--- src/rtl/apb_pkg.sv ---
// Shared APB definitions: transfer-state encoding and response classification.
package apb_pkg;

   typedef enum logic [1:0] {
      IDLE   = 2'd0,
      SETUP  = 2'd1,
      ACCESS = 2'd2
   } e_state;

   // How a transfer ended; anything other than RSP_OKAY is reported as an error.
   typedef enum logic [1:0] {
      RSP_OKAY    = 2'd0,
      RSP_SLVERR  = 2'd1,
      RSP_TIMEOUT = 2'd2
   } e_rsp;

endpackage

--- src/rtl/rr_arbiter.sv ---
// Combinational round-robin arbiter: one-hot grant to the first requester at or above ptr.
module rr_arbiter #(
   parameter int unsigned N  = 2,
   parameter int unsigned PW = (N > 1) ? $clog2(N) : 1
) (
   input  logic [N-1:0]  req,
   input  logic [PW-1:0] ptr,
   output logic [N-1:0]  grant
);

   logic          found;
   logic [PW-1:0] idx;

   // Scan upward from ptr with wrap-around; first active request wins.
   always_comb begin
      grant = '0;
      found = 1'b0;
      idx   = '0;
      for (int unsigned i = 0; i < N; i++) begin
         idx = PW'((32'(ptr) + i) % N);
         if (!found && req[idx]) begin
            grant[idx] = 1'b1;
            found      = 1'b1;
         end
      end
   end

endmodule

--- src/rtl/apb_req_arbiter.sv ---
// Round-robin sharing of one APB3 master port between NUM_REQ requesters,
// with a wait-state timeout so a stuck slave cannot hang the bus.
module apb_req_arbiter
   import apb_pkg::*;
#(
   parameter int unsigned NUM_REQ    = 2,
   parameter int unsigned DATA_WIDTH = 8,
   parameter int unsigned ADDR_WIDTH = 4,
   parameter int unsigned TIMEOUT    = 16
) (
   input  logic                          PCLK,
   input  logic                          PRESETn,
   input  logic [NUM_REQ-1:0]            req_valid,
   output logic [NUM_REQ-1:0]            req_ready,
   input  logic [NUM_REQ-1:0]            req_write,
   input  logic [NUM_REQ*ADDR_WIDTH-1:0] req_addr,
   input  logic [NUM_REQ*DATA_WIDTH-1:0] req_wdata,
   output logic [NUM_REQ-1:0]            rsp_valid,
   output logic [DATA_WIDTH-1:0]         rsp_rdata,
   output logic                          rsp_err,
   output logic                          PSELx,
   output logic                          PENABLE,
   output logic                          PWRITE,
   output logic [ADDR_WIDTH-1:0]         PADDR,
   output logic [DATA_WIDTH-1:0]         PWDATA,
   input  logic [DATA_WIDTH-1:0]         PRDATA,
   input  logic                          PREADY,
   input  logic                          PSLVERR
);

   localparam int unsigned PW = (NUM_REQ > 1) ? $clog2(NUM_REQ) : 1;
   localparam int unsigned CW = (TIMEOUT > 0) ? $clog2(TIMEOUT + 1) : 1;
   // The abort fires on the edge where the incremented count would reach TIMEOUT.
   localparam logic [CW-1:0] CNT_LAST = CW'((TIMEOUT == 0) ? 0 : TIMEOUT - 1);

   e_state               state_q, state_d;
   logic [PW-1:0]        ptr_q, ptr_d;
   logic [NUM_REQ-1:0]   owner_q;
   logic [CW-1:0]        cnt_q;
   logic [NUM_REQ-1:0]   grant;
   logic [PW-1:0]        win_idx;
   logic                 accept;
   logic                 timeout_hit;
   logic                 done;
   e_rsp                 rsp_kind;

   rr_arbiter #(
      .N  (NUM_REQ),
      .PW (PW)
   ) u_rr_arbiter (
      .req   (req_valid),
      .ptr   (ptr_q),
      .grant (grant)
   );

   assign accept      = (state_q == IDLE) && (|req_valid);
   assign timeout_hit = (TIMEOUT != 0) && (cnt_q == CNT_LAST);
   assign req_ready   = (PRESETn && state_q == IDLE) ? grant : '0;
   assign PSELx       = (state_q != IDLE);
   assign PENABLE     = (state_q == ACCESS);

   // Encode the one-hot grant and advance the pointer past the winner.
   always_comb begin
      win_idx = '0;
      for (int unsigned i = 0; i < NUM_REQ; i++) begin
         if (grant[i]) win_idx = PW'(i);
      end
      ptr_d = (win_idx == PW'(NUM_REQ - 1)) ? '0 : win_idx + 1'b1;
   end

   // Transfer completion (PREADY beats the timeout) and next-state logic.
   always_comb begin
      done     = 1'b0;
      rsp_kind = RSP_OKAY;
      state_d  = state_q;
      unique case (state_q)
         IDLE:   if (accept) state_d = SETUP;
         SETUP:  state_d = ACCESS;
         ACCESS: begin
            if (PREADY) begin
               done     = 1'b1;
               rsp_kind = PSLVERR ? RSP_SLVERR : RSP_OKAY;
            end else if (timeout_hit) begin
               done     = 1'b1;
               rsp_kind = RSP_TIMEOUT;
            end
            if (done) state_d = IDLE;
         end
         default: state_d = IDLE;
      endcase
   end

   // State register.
   always_ff @(posedge PCLK or negedge PRESETn) begin
      if (!PRESETn) state_q <= IDLE;
      else          state_q <= state_d;
   end

   // Latch the winner's payload onto the bus; held until the next accept.
   always_ff @(posedge PCLK or negedge PRESETn) begin
      if (!PRESETn) begin
         ptr_q   <= '0;
         owner_q <= '0;
         PWRITE  <= 1'b0;
         PADDR   <= '0;
         PWDATA  <= '0;
      end else if (accept) begin
         ptr_q   <= ptr_d;
         owner_q <= grant;
         PWRITE  <= req_write[win_idx];
         PADDR   <= req_addr[win_idx*ADDR_WIDTH +: ADDR_WIDTH];
         PWDATA  <= req_wdata[win_idx*DATA_WIDTH +: DATA_WIDTH];
      end
   end

   // Wait-state counter: cleared entering SETUP, counts ACCESS cycles with PREADY low.
   always_ff @(posedge PCLK or negedge PRESETn) begin
      if (!PRESETn)                    cnt_q <= '0;
      else if (accept)                 cnt_q <= '0;
      else if (state_q == ACCESS && !PREADY) cnt_q <= cnt_q + 1'b1;
   end

   // One-cycle response pulse to the owner; data/err hold until the next response.
   always_ff @(posedge PCLK or negedge PRESETn) begin
      if (!PRESETn) begin
         rsp_valid <= '0;
         rsp_rdata <= '0;
         rsp_err   <= 1'b0;
      end else begin
         rsp_valid <= done ? owner_q : '0;
         if (done) begin
            rsp_rdata <= (rsp_kind == RSP_TIMEOUT || PWRITE) ? '0 : PRDATA;
            rsp_err   <= (rsp_kind != RSP_OKAY);
         end
      end
   end

endmodule

--- config.mk ---
export PLATFORM = ihp-sg13g2
export DESIGN_NAME = apb_req_arbiter
export DESIGN_NICKNAME = d
export VERILOG_FILES = /design/src/rtl/apb_pkg.sv /design/src/rtl/rr_arbiter.sv /design/src/rtl/apb_req_arbiter.sv
export SDC_FILE = /design/constraint.sdc
export NUM_CORES = 1
export LEC_CHECK = 0
export ABC_AREA = 1
export BUFFER_PORTS_ARGS = -buffer_cell sg13g2_buf_2
export CORE_MARGIN = 35
export CORE_UTILIZATION = 42
export CTS_BUF_LIST = sg13g2_buf_16
export CTS_CLUSTER_SIZE = 5
export DETAILED_ROUTE_END_ITERATION = 7
export HOLD_SLACK_MARGIN = 0.03
export PLACE_DENSITY = 0.74
export SYNTH_ARGS = -nofsm -noshare
export SYNTH_HDL_FRONTEND = slang
export SYNTH_SLANG_ARGS = --single-unit
--- constraint.sdc ---
create_clock -name PCLK -period 0.8 [get_ports PCLK]
set_input_delay 0.08 -clock PCLK [delete_from_list [all_inputs] [get_ports PCLK]]
set_output_delay 0.08 -clock PCLK [all_outputs]
set_load 0.02 [all_outputs]
==> results of run 1 <==
worst max-delay path by stage:
stage	start	depth (start not counted)	slack, ns	end
2_1_floorplan	state_q[0]$_DFFE_PN0P_	7	-0.009	PADDR[0]$_DFFE_PN0P_
3_3_place_gp	state_q[0]$_DFFE_PN0P_	5	-0.06	cnt_q[0]$_DFFE_PN0P_
3_5_place_dp	state_q[0]$_DFFE_PN0P_	6	-0.09	PADDR[2]$_DFFE_PN0P_
6_report	state_q[1]$_DFFE_PN0P_	6	-0.14	req_ready[0]
4_1_cts	state_q[1]$_DFFE_PN0P_	6	-0.12	req_ready[0]
5_1_grt	state_q[1]$_DFFE_PN0P_	6	-0.19	req_ready[0]
registers in the layout (all words and copies together) (netlist names):
signal	cells
PWDATA	8
PWRITE	1
rsp_valid	2
owner_q	2
state_q	2
ptr_q	1
cnt_q	5
rsp_err	1
PADDR	4
rsp_rdata	8
per-layer routing:
metal / wire [um] / share of wire [%] / vias up / global-route usage, %
Metal1: - / - / 819 / -
Metal3: 3001 / 37 / 22 / 6.446
Metal2: 5033 / 62 / 674 / 12.88
Metal4: 106 / 1.3 / 0 / 0
Metal5: 0 / 0 / - / 0
cells by family after synthesis:
group	after synthesis	share of synthesized area (%)
AO/OA/AOI/OAI	12	4.224
buffers and inverters	19	5.198
AND/OR/NAND/NOR	107	30.93
flip-flops	34	59.65
stage by stage:
step / TNS (ns) / utilization [%]
5_1_grt: -4.603 / 71.54
6_report: -2.850 / 71.54
4_1_cts: -1.797 / 69.20
3_3_place_gp: -0.3580 / 59.67
3_5_place_dp: -1.402 / 59.67
2_1_floorplan: -0.09471 / -
power by group through the flow:
stage	Sequential (mW)	Clock [mW]	Combinational, mW
2_1_floorplan	3.80	0	0.836
3_3_place_gp	3.51	0	2.03
3_5_place_dp	3.52	0	2.06
4_1_cts	3.52	2.28	2.32
5_1_grt	3.57	2.35	2.69
6_report	3.52	2.26	2.46
final cells by class:
class,count,area [um2],area share [%]
timing repair buffer,111,1152,26.26
multi-input combinational,119,1043,23.78
clock buffer,9,408.2,9.305
clock inverter,6,32.66,0.7444
inverter,13,81.65,1.861
sequential,34,1669,38.05
cells in the mapped netlist:
cell	instances	area, um2
nand2_1	62	450.0
dfrbpq_1	34	1666
nand3_1	23	208.7
inv_1	13	70.76
nor2_1	9	65.32
a21oi_1	5	45.36
o21ai_1	5	45.36
buf_2	4	36.29
nor2_2	4	43.55
nor2b_1	3	27.22
nor3_1	2	18.14
a21o_1	1	12.70
a21oi_2	1	14.52
buf_4	1	14.52
buf_8	1	23.59
nand2_2	1	10.89
nand4_1	1	10.89
nor2b_2	1	12.70
nor3_2	1	16.33
worst max-delay path: cells and delay by family (launching register included):
family | cells | cell delay [ns]
AO/OA/AOI/OAI | 1 | 0.10
AND/OR/NAND/NOR | 3 | 0.28
buffers and inverters | 2 | 0.14
flip-flops | 1 | 0.19
repair_timing:
item / 4_1_cts / 5_1_grt
setup buffers: 6 / 6
pin swaps: 2 / 5
resized for setup: 16 / 20
endpoints found under the setup margin: 32 / 36
==> metrics.yaml, run 1 <==
synthesis:
  synth.distinct_cells: 19
  syn_avg_cell_area_um2: 16.23
  synthCells: 172
  yosysWarnings: 1
  ys_ff_latch: 34
  synth_nets: 212
  ys_seq_area_share_pct: 59.65
  syn-cell-area_um2: 2792
timing:
  period_share_pct: 117.0
  skew_ns: 0.001827
  setup_slack_ns: -0.1359
  period_minus_slack_ns: 0.9359
  hold_viol: 0
  rsz0062_at_grt: "yes"
  slew_violations: 0
  holdWs_ns: 0.08976
  setup_violations: 35
  worstMarginPinSlew_ns: 0.2258
  slew_headroom_pct: 91.00
  max_freq_mhz: 1069
  drv_fanout: 0
clock_network:
  cts_made_buffers: 9
  cts_hold_buf: 0
  root_buffer: "buf_16"
  cts_buffer_depth: 2
  cts_tree: "built"
  clock_latency_ns: 0.16
  htree_levels: 3
  cts_sinks: 34
  clk_pin_slew_ns: 0.02
placement:
  place_ws_ns: -0.09173
  io_buffers: 67
  gp_congestion: 0.5627
  post-place-cells: 267
  dpl-instance-area_um2: 3660
  place_hpwl_mm: 6.196
setup_path:
  setup.worst_path.class: "flip-flop to primary output"
  cpPeakStageDelay_ns: 0.19
  reg2reg_from: "state_q[1]$_DFFE_PN0P_"
  crit_path_max_fanout: 3
  end_kind: "primary output"
  worstReg2RegEnd: "PWDATA[4]$_DFFE_PN0P_"
  required_ns: 0.72
  crit_chain: "nor2_2 -> o21ai_1 -> nor2_2 -> inv_2 -> nor2_2 -> buf_8"
  reg2reg_slack_ns: -0.13
  startpoint_type: "flip-flop"
  reg2regPathDepth: 7
  arrival_ns: 0.86
  cp_common_cell: "nor2_2"
  cpMaxStageDelayCell: "dfrbpq_2"
drt:
  vias_per_cell: 5.188
  ant_nets: 0
  post_drt_wl_per_cell_um: 27.88
  drt_iter0_drc: 99
  firstDrtPassIters: 4
  drt_wl_total_mm: 8.141
  num_vias: 1515
  drc: 0
cells_and_area:
  fill_cells: 277
  layout_commonest_cell: "buf_2"
  num_antenna_cells: 0
  layout-drive-gt1-share_pct: 43.49
  final_area_um2: 4387
  fin_cells: 292
  area_growth_syn_to_layout_pct: 57.12
  final_nets: 328
  final_cell_mix: "75 x buf_2, 53 x nand2_1, 32 x dfrbpq_1, 23 x nand3_1, 22 x buf_1"
grt:
  grt_max_degree: 9
  grt_pass1_wl_mm: 11.55
  grt_pass1_vias: 1578
  antenna_found_initial: 0
  grt_usage_pct: 4.660
  grt-ovfl-total: 0
floorplan:
  die_area_um2: 22960
  die_w_um: 151.5
  fp.dieH_um: 151.5
  coreArea_um2: 6133
  ioPinCount: 68
  placementRows: 20
  start_util_pct: 45.53
  tap_cells: 0
power_and_ir_drop:
  p_sw_mw: 2.166
  p_int_mw: 6.074
  netSwitchingFraction_pct: 26.29
  power_frac_seq_pct: 42.8
  pwr-share-clk_pct: 27.4
  peakVddDrop_mv: 22.53
  power_frac_comb_pct: 29.8
  power-per-cell-area_nw_per_um2: 1878
  p_leak_nw: 152.3
  p_total_mw: 8.241
run_status:
  failed_checks: "negative setup slack"
  status: "finished, violations left"
worst_hold_path:
  whs_endpoint: "rsp_rdata[6]$_DFFE_PN0P_"
  holdCritStartpoint: "PRDATA[6]"
  worstHoldPathCells: 3
  hold_class: "primary input to flip-flop"
run:
  maxCapViolCount: 0
Power figures use the tool's default switching activity.
==> run 2: changes to the inputs <==
--- a/config.mk
+++ b/config.mk
@@ -5,7 +5,6 @@
 export SDC_FILE = /design/constraint.sdc
 export NUM_CORES = 1
 export LEC_CHECK = 0
-export ABC_AREA = 1
 export BUFFER_PORTS_ARGS = -buffer_cell sg13g2_buf_2
 export CORE_MARGIN = 35
 export CORE_UTILIZATION = 42
@@ -13,7 +12,7 @@
 export CTS_CLUSTER_SIZE = 5
 export DETAILED_ROUTE_END_ITERATION = 7
 export HOLD_SLACK_MARGIN = 0.03
-export PLACE_DENSITY = 0.74
+export PLACE_DENSITY = 0.72
 export SYNTH_ARGS = -nofsm -noshare
 export SYNTH_HDL_FRONTEND = slang
 export SYNTH_SLANG_ARGS = --single-unit
==> metrics.yaml, run 2 <==
setup_path:
  end_kind: "primary output"
  worstReg2RegEnd: "PWDATA[3]$_DFFE_PN0P_"
  arrival_ns: 0.80
  required_ns: 0.72
  reg2reg_from: "state_q[1]$_DFFE_PN0P_"
  crit_path_max_fanout: 4
  endpoint: "req_ready[0]"
  reg2regPathDepth: 6
  reg2reg_slack_ns: -0.08
  worstSetupStartpoint: "state_q[1]$_DFFE_PN0P_"
  crit_chain: "nor2_2 -> and3_2 -> and2_1 -> buf_8"
  cpPeakStageDelay_ns: 0.18
  cp.depth: 4
  startpoint_type: "flip-flop"
  cpLargestDelayFamily: "simple AND/OR/NAND/NOR gates"
  cpMaxStageDelayCell: "dfrbpq_2"
  setup.worst_path.class: "flip-flop to primary output"
  crit_buf_inv: 1
power_and_ir_drop:
  netSwitchingFraction_pct: 26.98
  p_leak_nw: 173.0
  peakVddDrop_mv: 17.60
  power-per-cell-area_nw_per_um2: 1905
  power_frac_comb_pct: 37.0
  pwr-share-clk_pct: 24.8
  p_sw_mw: 2.464
  p_int_mw: 6.669
  power_frac_seq_pct: 38.2
grt:
  grt_pass1_vias: 1943
  grt-ovfl-total: 0
  antenna_found_initial: 0
  grt_pass1_wl_mm: 13.64
  grt_usage_pct: 5.192
  grt_max_degree: 9
timing:
  worstMarginPinSlew_ns: 0.2350
  rsz0062_at_grt: "yes"
  slew_violations: 0
  skew_ns: 0.004351
  max_freq_mhz: 1131
  fin_tns_setup_ns: -1.251
  setup_slack_ns: -0.08453
  drv_fanout: 0
  setup_violations: 32
  period_minus_slack_ns: 0.8845
  hold_viol: 0
  period_share_pct: 110.6
  slew_headroom_pct: 90.63
synthesis:
  synthCells: 180
  ys.flop_type: "dfrbpq_1"
  syn-cell-area_um2: 3072
  syn_avg_cell_area_um2: 17.07
  yosysTopAreaCell: "dfrbpq_1"
  ys_seq_area_share_pct: 54.22
  yosysTopAreaCellShare_pct: 54.22
  yosys-top-cells-area: "dfrbpq_1 54%, nand4_1 13%, o21ai_1 7.7%, nand3_1 4.4%, nand2_1 2.6%"
  synth.distinct_cells: 25
  ys_ff_latch: 34
  ys_top_cells_by_count: "36 x nand4_1, 34 x dfrbpq_1, 26 x o21ai_1, 15 x nand3_1, 11 x nand2_1"
  synth_most_common_cell: "nand4_1"
  yosysWarnings: 1
  synth_nets: 220
clock_network:
  root_buffer: "buf_16"
  clk_pin_slew_ns: 0.02
  htree_levels: 3
  cts_sinks: 34
  cts_tree: "built"
  cts_made_buffers: 9
  clock_latency_ns: 0.16
  cts_hold_buf: 0
  cts_buffer_depth: 2
cells_and_area:
  final_nets: 339
  layout-drive-gt1-share_pct: 37.50
  final_cell_mix: "69 x buf_2, 36 x nand4_1, 33 x buf_1, 30 x dfrbpq_1, 26 x o21ai_1"
  area_growth_syn_to_layout_pct: 56.11
  num_antenna_cells: 0
  reg_top3: "PWDATA: 8 flops, rsp_rdata: 8 flops, cnt_q: 5 flops"
  layout_commonest_cell: "buf_2"
drt:
  ant_nets: 0
  firstDrtPassIters: 4
  vias_per_cell: 6.013
  drc: 0
  drt_wl_total_mm: 9.185
  drt_iter0_drc: 165
  post_drt_wl_per_cell_um: 30.21
  num_vias: 1828
floorplan:
  start_util_pct: 45.29
  coreArea_um2: 6782
  die_w_um: 155.5
  fp.dieH_um: 155.5
  ioPinCount: 68
  placementRows: 21
  die_area_um2: 24190
  tap_cells: 0
placement:
  gp_congestion: 0.5130
  place_ws_ns: -0.07067
  io_buffers: 67
  place_hpwl_mm: 6.884
run_status:
  failed_checks: "negative setup slack"
  status: "finished, violations left"
worst_hold_path:
  hold_class: "primary input to flip-flop"
run:
  maxCapViolCount: 0
==> run 2: tightest hold or removal path, delay by kind of cell <==
family | cells | cell delay, ns
and+or+nand+nor | 1 | 0.04
AOI/OAI and AO/OA | 1 | 0.04
buffers and inverters | 1 | 0.06
==> run 2: worst min path at each step <==
| stage | start | to | cells after the start |
|---|---|---|---|
| final | PRDATA[4] | rsp_rdata[4]$_DFFE_PN0P_ | 3 |
| after global routing | PRDATA[4] | rsp_rdata[4]$_DFFE_PN0P_ | 3 |
| after CTS | PRDATA[0] | rsp_rdata[0]$_DFFE_PN0P_ | 3 |
| after detailed placement | PRDATA[0] | rsp_rdata[0]$_DFFE_PN0P_ | 3 |
| after global placement | PRDATA[2] | rsp_rdata[2]$_DFFE_PN0P_ | 3 |
| after floorplan | PRESETn | PADDR[0]$_DFFE_PN0P_ | 0 |
==> run 2: layer usage <==
layer,global-route usage [%],vias to the layer above,wire (um)
Metal1,-,943,-
Metal5,0,-,0
Metal2,14.32,848,5363
Metal3,7.224,37,3598
Metal4,0,0,223
==> run 2: power by group through the flow <==
stage / clock network (mW) / registers (mW) / logic, mW
floorplan: 0 / 3.77 / 1.06
global placement: 0 / 3.48 / 2.55
detailed placement: 0 / 3.51 / 2.57
CTS: 2.29 / 3.50 / 3.31
global route: 2.38 / 3.55 / 3.63
finish: 2.27 / 3.49 / 3.38
==> run 2: what timing repair did <==
action                                  4_1_cts  5_1_grt
endpoints found under the setup margin       33       38
setup buffers                                 9        5
resized for setup                            25        9
pin swaps                                    30       21
==> run 2: layout make-up <==
class | count | area, um2
clock buffer | 9 | 408.2
clock inverter | 7 | 38.10
sequential | 34 | 1673
inverter | 10 | 67.13
fill | 302 | 1987
timing repair buffer | 122 | 1363
multi-input combinational | 122 | 1246
==> run 2: per-stage QoR <==
stage	hold WS, ns	std cells	total power [mW]	instance area, um2	utilization (%)
2_1_floorplan	0.1770	180	4.826	3088	-
3_3_place_gp	0.2576	276	6.036	3995	58.91
3_5_place_dp	0.2599	276	6.081	3995	58.91
4_1_cts	0.08305	301	9.103	4741	69.90
5_1_grt	0.09619	304	9.556	4795	70.71
6_report	0.09904	304	9.133	4795	70.71
==> run 2: cells by family (layout without fill, tap and decap cells) <==
family	count (synthesis)	after routing	share of synthesized area, %
flip-flops	34	34	54.22
AND/OR/NAND/NOR	84	84	27.35
buffers and inverters	24	148	6.084
AO/OA/AOI/OAI	35	35	10.57
multiplexers	3	3	1.772
==> run 3: changes to the inputs <==
--- a/config.mk
+++ b/config.mk
@@ -6,12 +6,13 @@
 export NUM_CORES = 1
 export LEC_CHECK = 0
 export BUFFER_PORTS_ARGS = -buffer_cell sg13g2_buf_2
+export CORE_ASPECT_RATIO = 0.8
 export CORE_MARGIN = 35
 export CORE_UTILIZATION = 42
 export CTS_BUF_LIST = sg13g2_buf_16
 export CTS_CLUSTER_SIZE = 5
 export DETAILED_ROUTE_END_ITERATION = 7
-export HOLD_SLACK_MARGIN = 0.03
+export GPL_ROUTABILITY_DRIVEN = 0
 export PLACE_DENSITY = 0.72
 export SYNTH_ARGS = -nofsm -noshare
 export SYNTH_HDL_FRONTEND = slang
==> metrics.yaml, run 3 (synthesis results as in run 2) <==
grt:
  grt_max_degree: 9
  grt_usage_pct: 4.768
  metal3_usage_pct: 6.794
  grt_pass1_wl_mm: 12.84
  grt-ovfl-total: 0
  use_metal2_pct: 13.00
  busiest_layer: "Metal2"
  antenna_found_initial: 0
  grt_pass1_vias: 1849
  globalRoutemetal4Util_pct: 0
setup_path:
  reg2reg_from: "state_q[0]$_DFFE_PN0P_"
  startpoint_type: "flip-flop"
  setup.worst_path.class: "flip-flop to primary output"
  end_kind: "primary output"
  crit_path_max_fanout: 4
  cpLargestDelayFamily: "simple AND/OR/NAND/NOR gates"
  required_ns: 0.72
  reg2regPathDepth: 7
  crit_buf_inv: 2
  worstReg2RegEnd: "PWDATA[3]$_DFFE_PN0P_"
  cpMaxStageDelayCell: "dfrbpq_2"
  arrival_ns: 0.90
  crit_chain: "nor2_2 -> buf_8 -> nand3_1 -> nor2_2 -> buf_8"
  cpPeakStageDelay_ns: 0.19
  reg2reg_slack_ns: -0.15
timing:
  slew_headroom_pct: 92.79
  setup_slack_ns: -0.1826
  rsz0062_at_grt: "yes"
  max_freq_mhz: 1018
  setup_violations: 33
  fin_tns_setup_ns: -3.426
  drv_fanout: 0
  hold_viol: 0
  slew_violations: 0
  period_minus_slack_ns: 0.9826
  skew_ns: 0.001842
  worstMarginPinSlew_ns: 0.1808
  period_share_pct: 122.8
floorplan:
  start_util_pct: 44.78
  fp.dieH_um: 146.5
  die_area_um2: 24260
  ioPinCount: 68
  placementRows: 19
  coreArea_um2: 6860
  die_w_um: 165.6
  tap_cells: 0
clock_network:
  root_buffer: "buf_16"
  htree_levels: 3
  cts_hold_buf: 0
  cts_tree: "built"
  clk_pin_slew_ns: 0.02
  cts_sinks: 34
  cts_buffer_depth: 2
  cts_made_buffers: 9
  clock_latency_ns: 0.16
run:
  maxCapViolCount: 0
cells_and_area:
  layout_commonest_cell: "buf_2"
  area_growth_syn_to_layout_pct: 56.94
  layout-drive-gt1-share_pct: 39.41
  final_cell_mix: "75 x buf_2, 36 x nand4_1, 31 x buf_1, 30 x dfrbpq_1, 26 x o21ai_1"
  fin_cells: 307
  reg_top3: "PWDATA: 8 flops, rsp_rdata: 8 flops, cnt_q: 5 flops"
  final_nets: 343
  num_antenna_cells: 0
  final_util_pct: 70.27
power_and_ir_drop:
  peakVddDrop_mv: 13.50
  power-per-cell-area_nw_per_um2: 1887
  p_leak_nw: 171.6
placement:
  place_hpwl_mm: 6.809
  io_buffers: 67
  post-place-cells: 276
drt:
  firstDrtPassIters: 4
  vias_per_cell: 5.919
  drt_iter0_drc: 136
  num_vias: 1817
  drc: 0
  drt_wl_total_mm: 9.058
  ant_nets: 0
  post_drt_wl_per_cell_um: 29.50
worst_hold_path:
  hold_class: "primary input to flip-flop"
  worstHoldPathCells: 3
  holdCritStartpoint: "PRDATA[5]"
  whs_endpoint: "rsp_rdata[5]$_DFFE_PN0P_"
run_status:
  failed_checks: "negative setup slack"
  status: "finished, violations left"
## run 3: changes by cell type in the layout (fill, tap and decap cells not counted)
cell	before	now
a21oi_2	1	2
and3_1	2	3
buf_1	33	31
nand2_2	1	2
buf_8	16	14
buf_2	69	75
and3_2	1	0
a21oi_1	6	5
nand2_1	10	9
buf_4	2	4
inv_1	14	13
## run 3: worst reg2reg max path, stage delays in order (launching register included)
cell	delay, ns
dfrbpq_2	0.19
nor2_2	0.10
buf_8	0.10
buf_1	0.07
inv_2	0.04
buf_8	0.08
o21ai_1	0.12
nand3_1	0.12
## run 3: final cells by class
type	count	area, um2
multi-input cells	122	1256
inverters	10	67.13
clock buffers	9	408.2
flip-flops and latches	34	1673
fillers	320	2039
clock inverters	6	32.66
repair buffers	126	1384
## run 3: worst max path at each step
stage | from | end | slack (ns) | cells after the start
2_1_floorplan | cnt_q[1]$_DFFE_PN0P_ | rsp_rdata[0]$_DFFE_PN0P_ | -0.04 | 3
3_3_place_gp | cnt_q[1]$_DFFE_PN0P_ | cnt_q[4]$_DFFE_PN0P_ | -0.03 | 4
3_5_place_dp | state_q[1]$_DFFE_PN0P_ | cnt_q[0]$_DFFE_PN0P_ | -0.03 | 5
4_1_cts | state_q[0]$_DFFE_PN0P_ | req_ready[1] | -0.13 | 5
5_1_grt | state_q[0]$_DFFE_PN0P_ | req_ready[1] | -0.21 | 5
6_report | state_q[0]$_DFFE_PN0P_ | req_ready[1] | -0.18 | 5
## run 3: where the power goes
group          switching, mW  internal (mW)
Sequential             0.229           3.27
Clock                  0.604           1.65
Combinational           1.63           1.72
## run 3: through the flow
| stage | cell area, um2 | power [mW] | hold WS [ns] | setup slack, ns |
|---|---|---|---|---|
| 4_1_cts | 4708 | 8.882 | 0.08639 | -0.1293 |
| 6_report | 4821 | 9.097 | 0.09779 | -0.1826 |
| 3_5_place_dp | 3981 | 5.986 | 0.2586 | -0.03178 |
| 2_1_floorplan | 3088 | 4.826 | 0.1770 | -0.04155 |
| 3_3_place_gp | 3981 | 5.942 | 0.2560 | -0.02556 |
| 5_1_grt | 4821 | 9.502 | 0.09835 | -0.2145 |
## run 3: what timing repair did
action / in CTS / in global routing
pin swaps: 25 / 19
endpoints found under the setup margin: 33 / 37
resized for setup: 25 / 13
setup buffers: 15 / 6
## run 3: layer usage
layer,vias up,wire [um]
Metal1,951,-
Metal2,833,5248
Metal3,33,3556
Metal4,0,253
Metal5,-,0
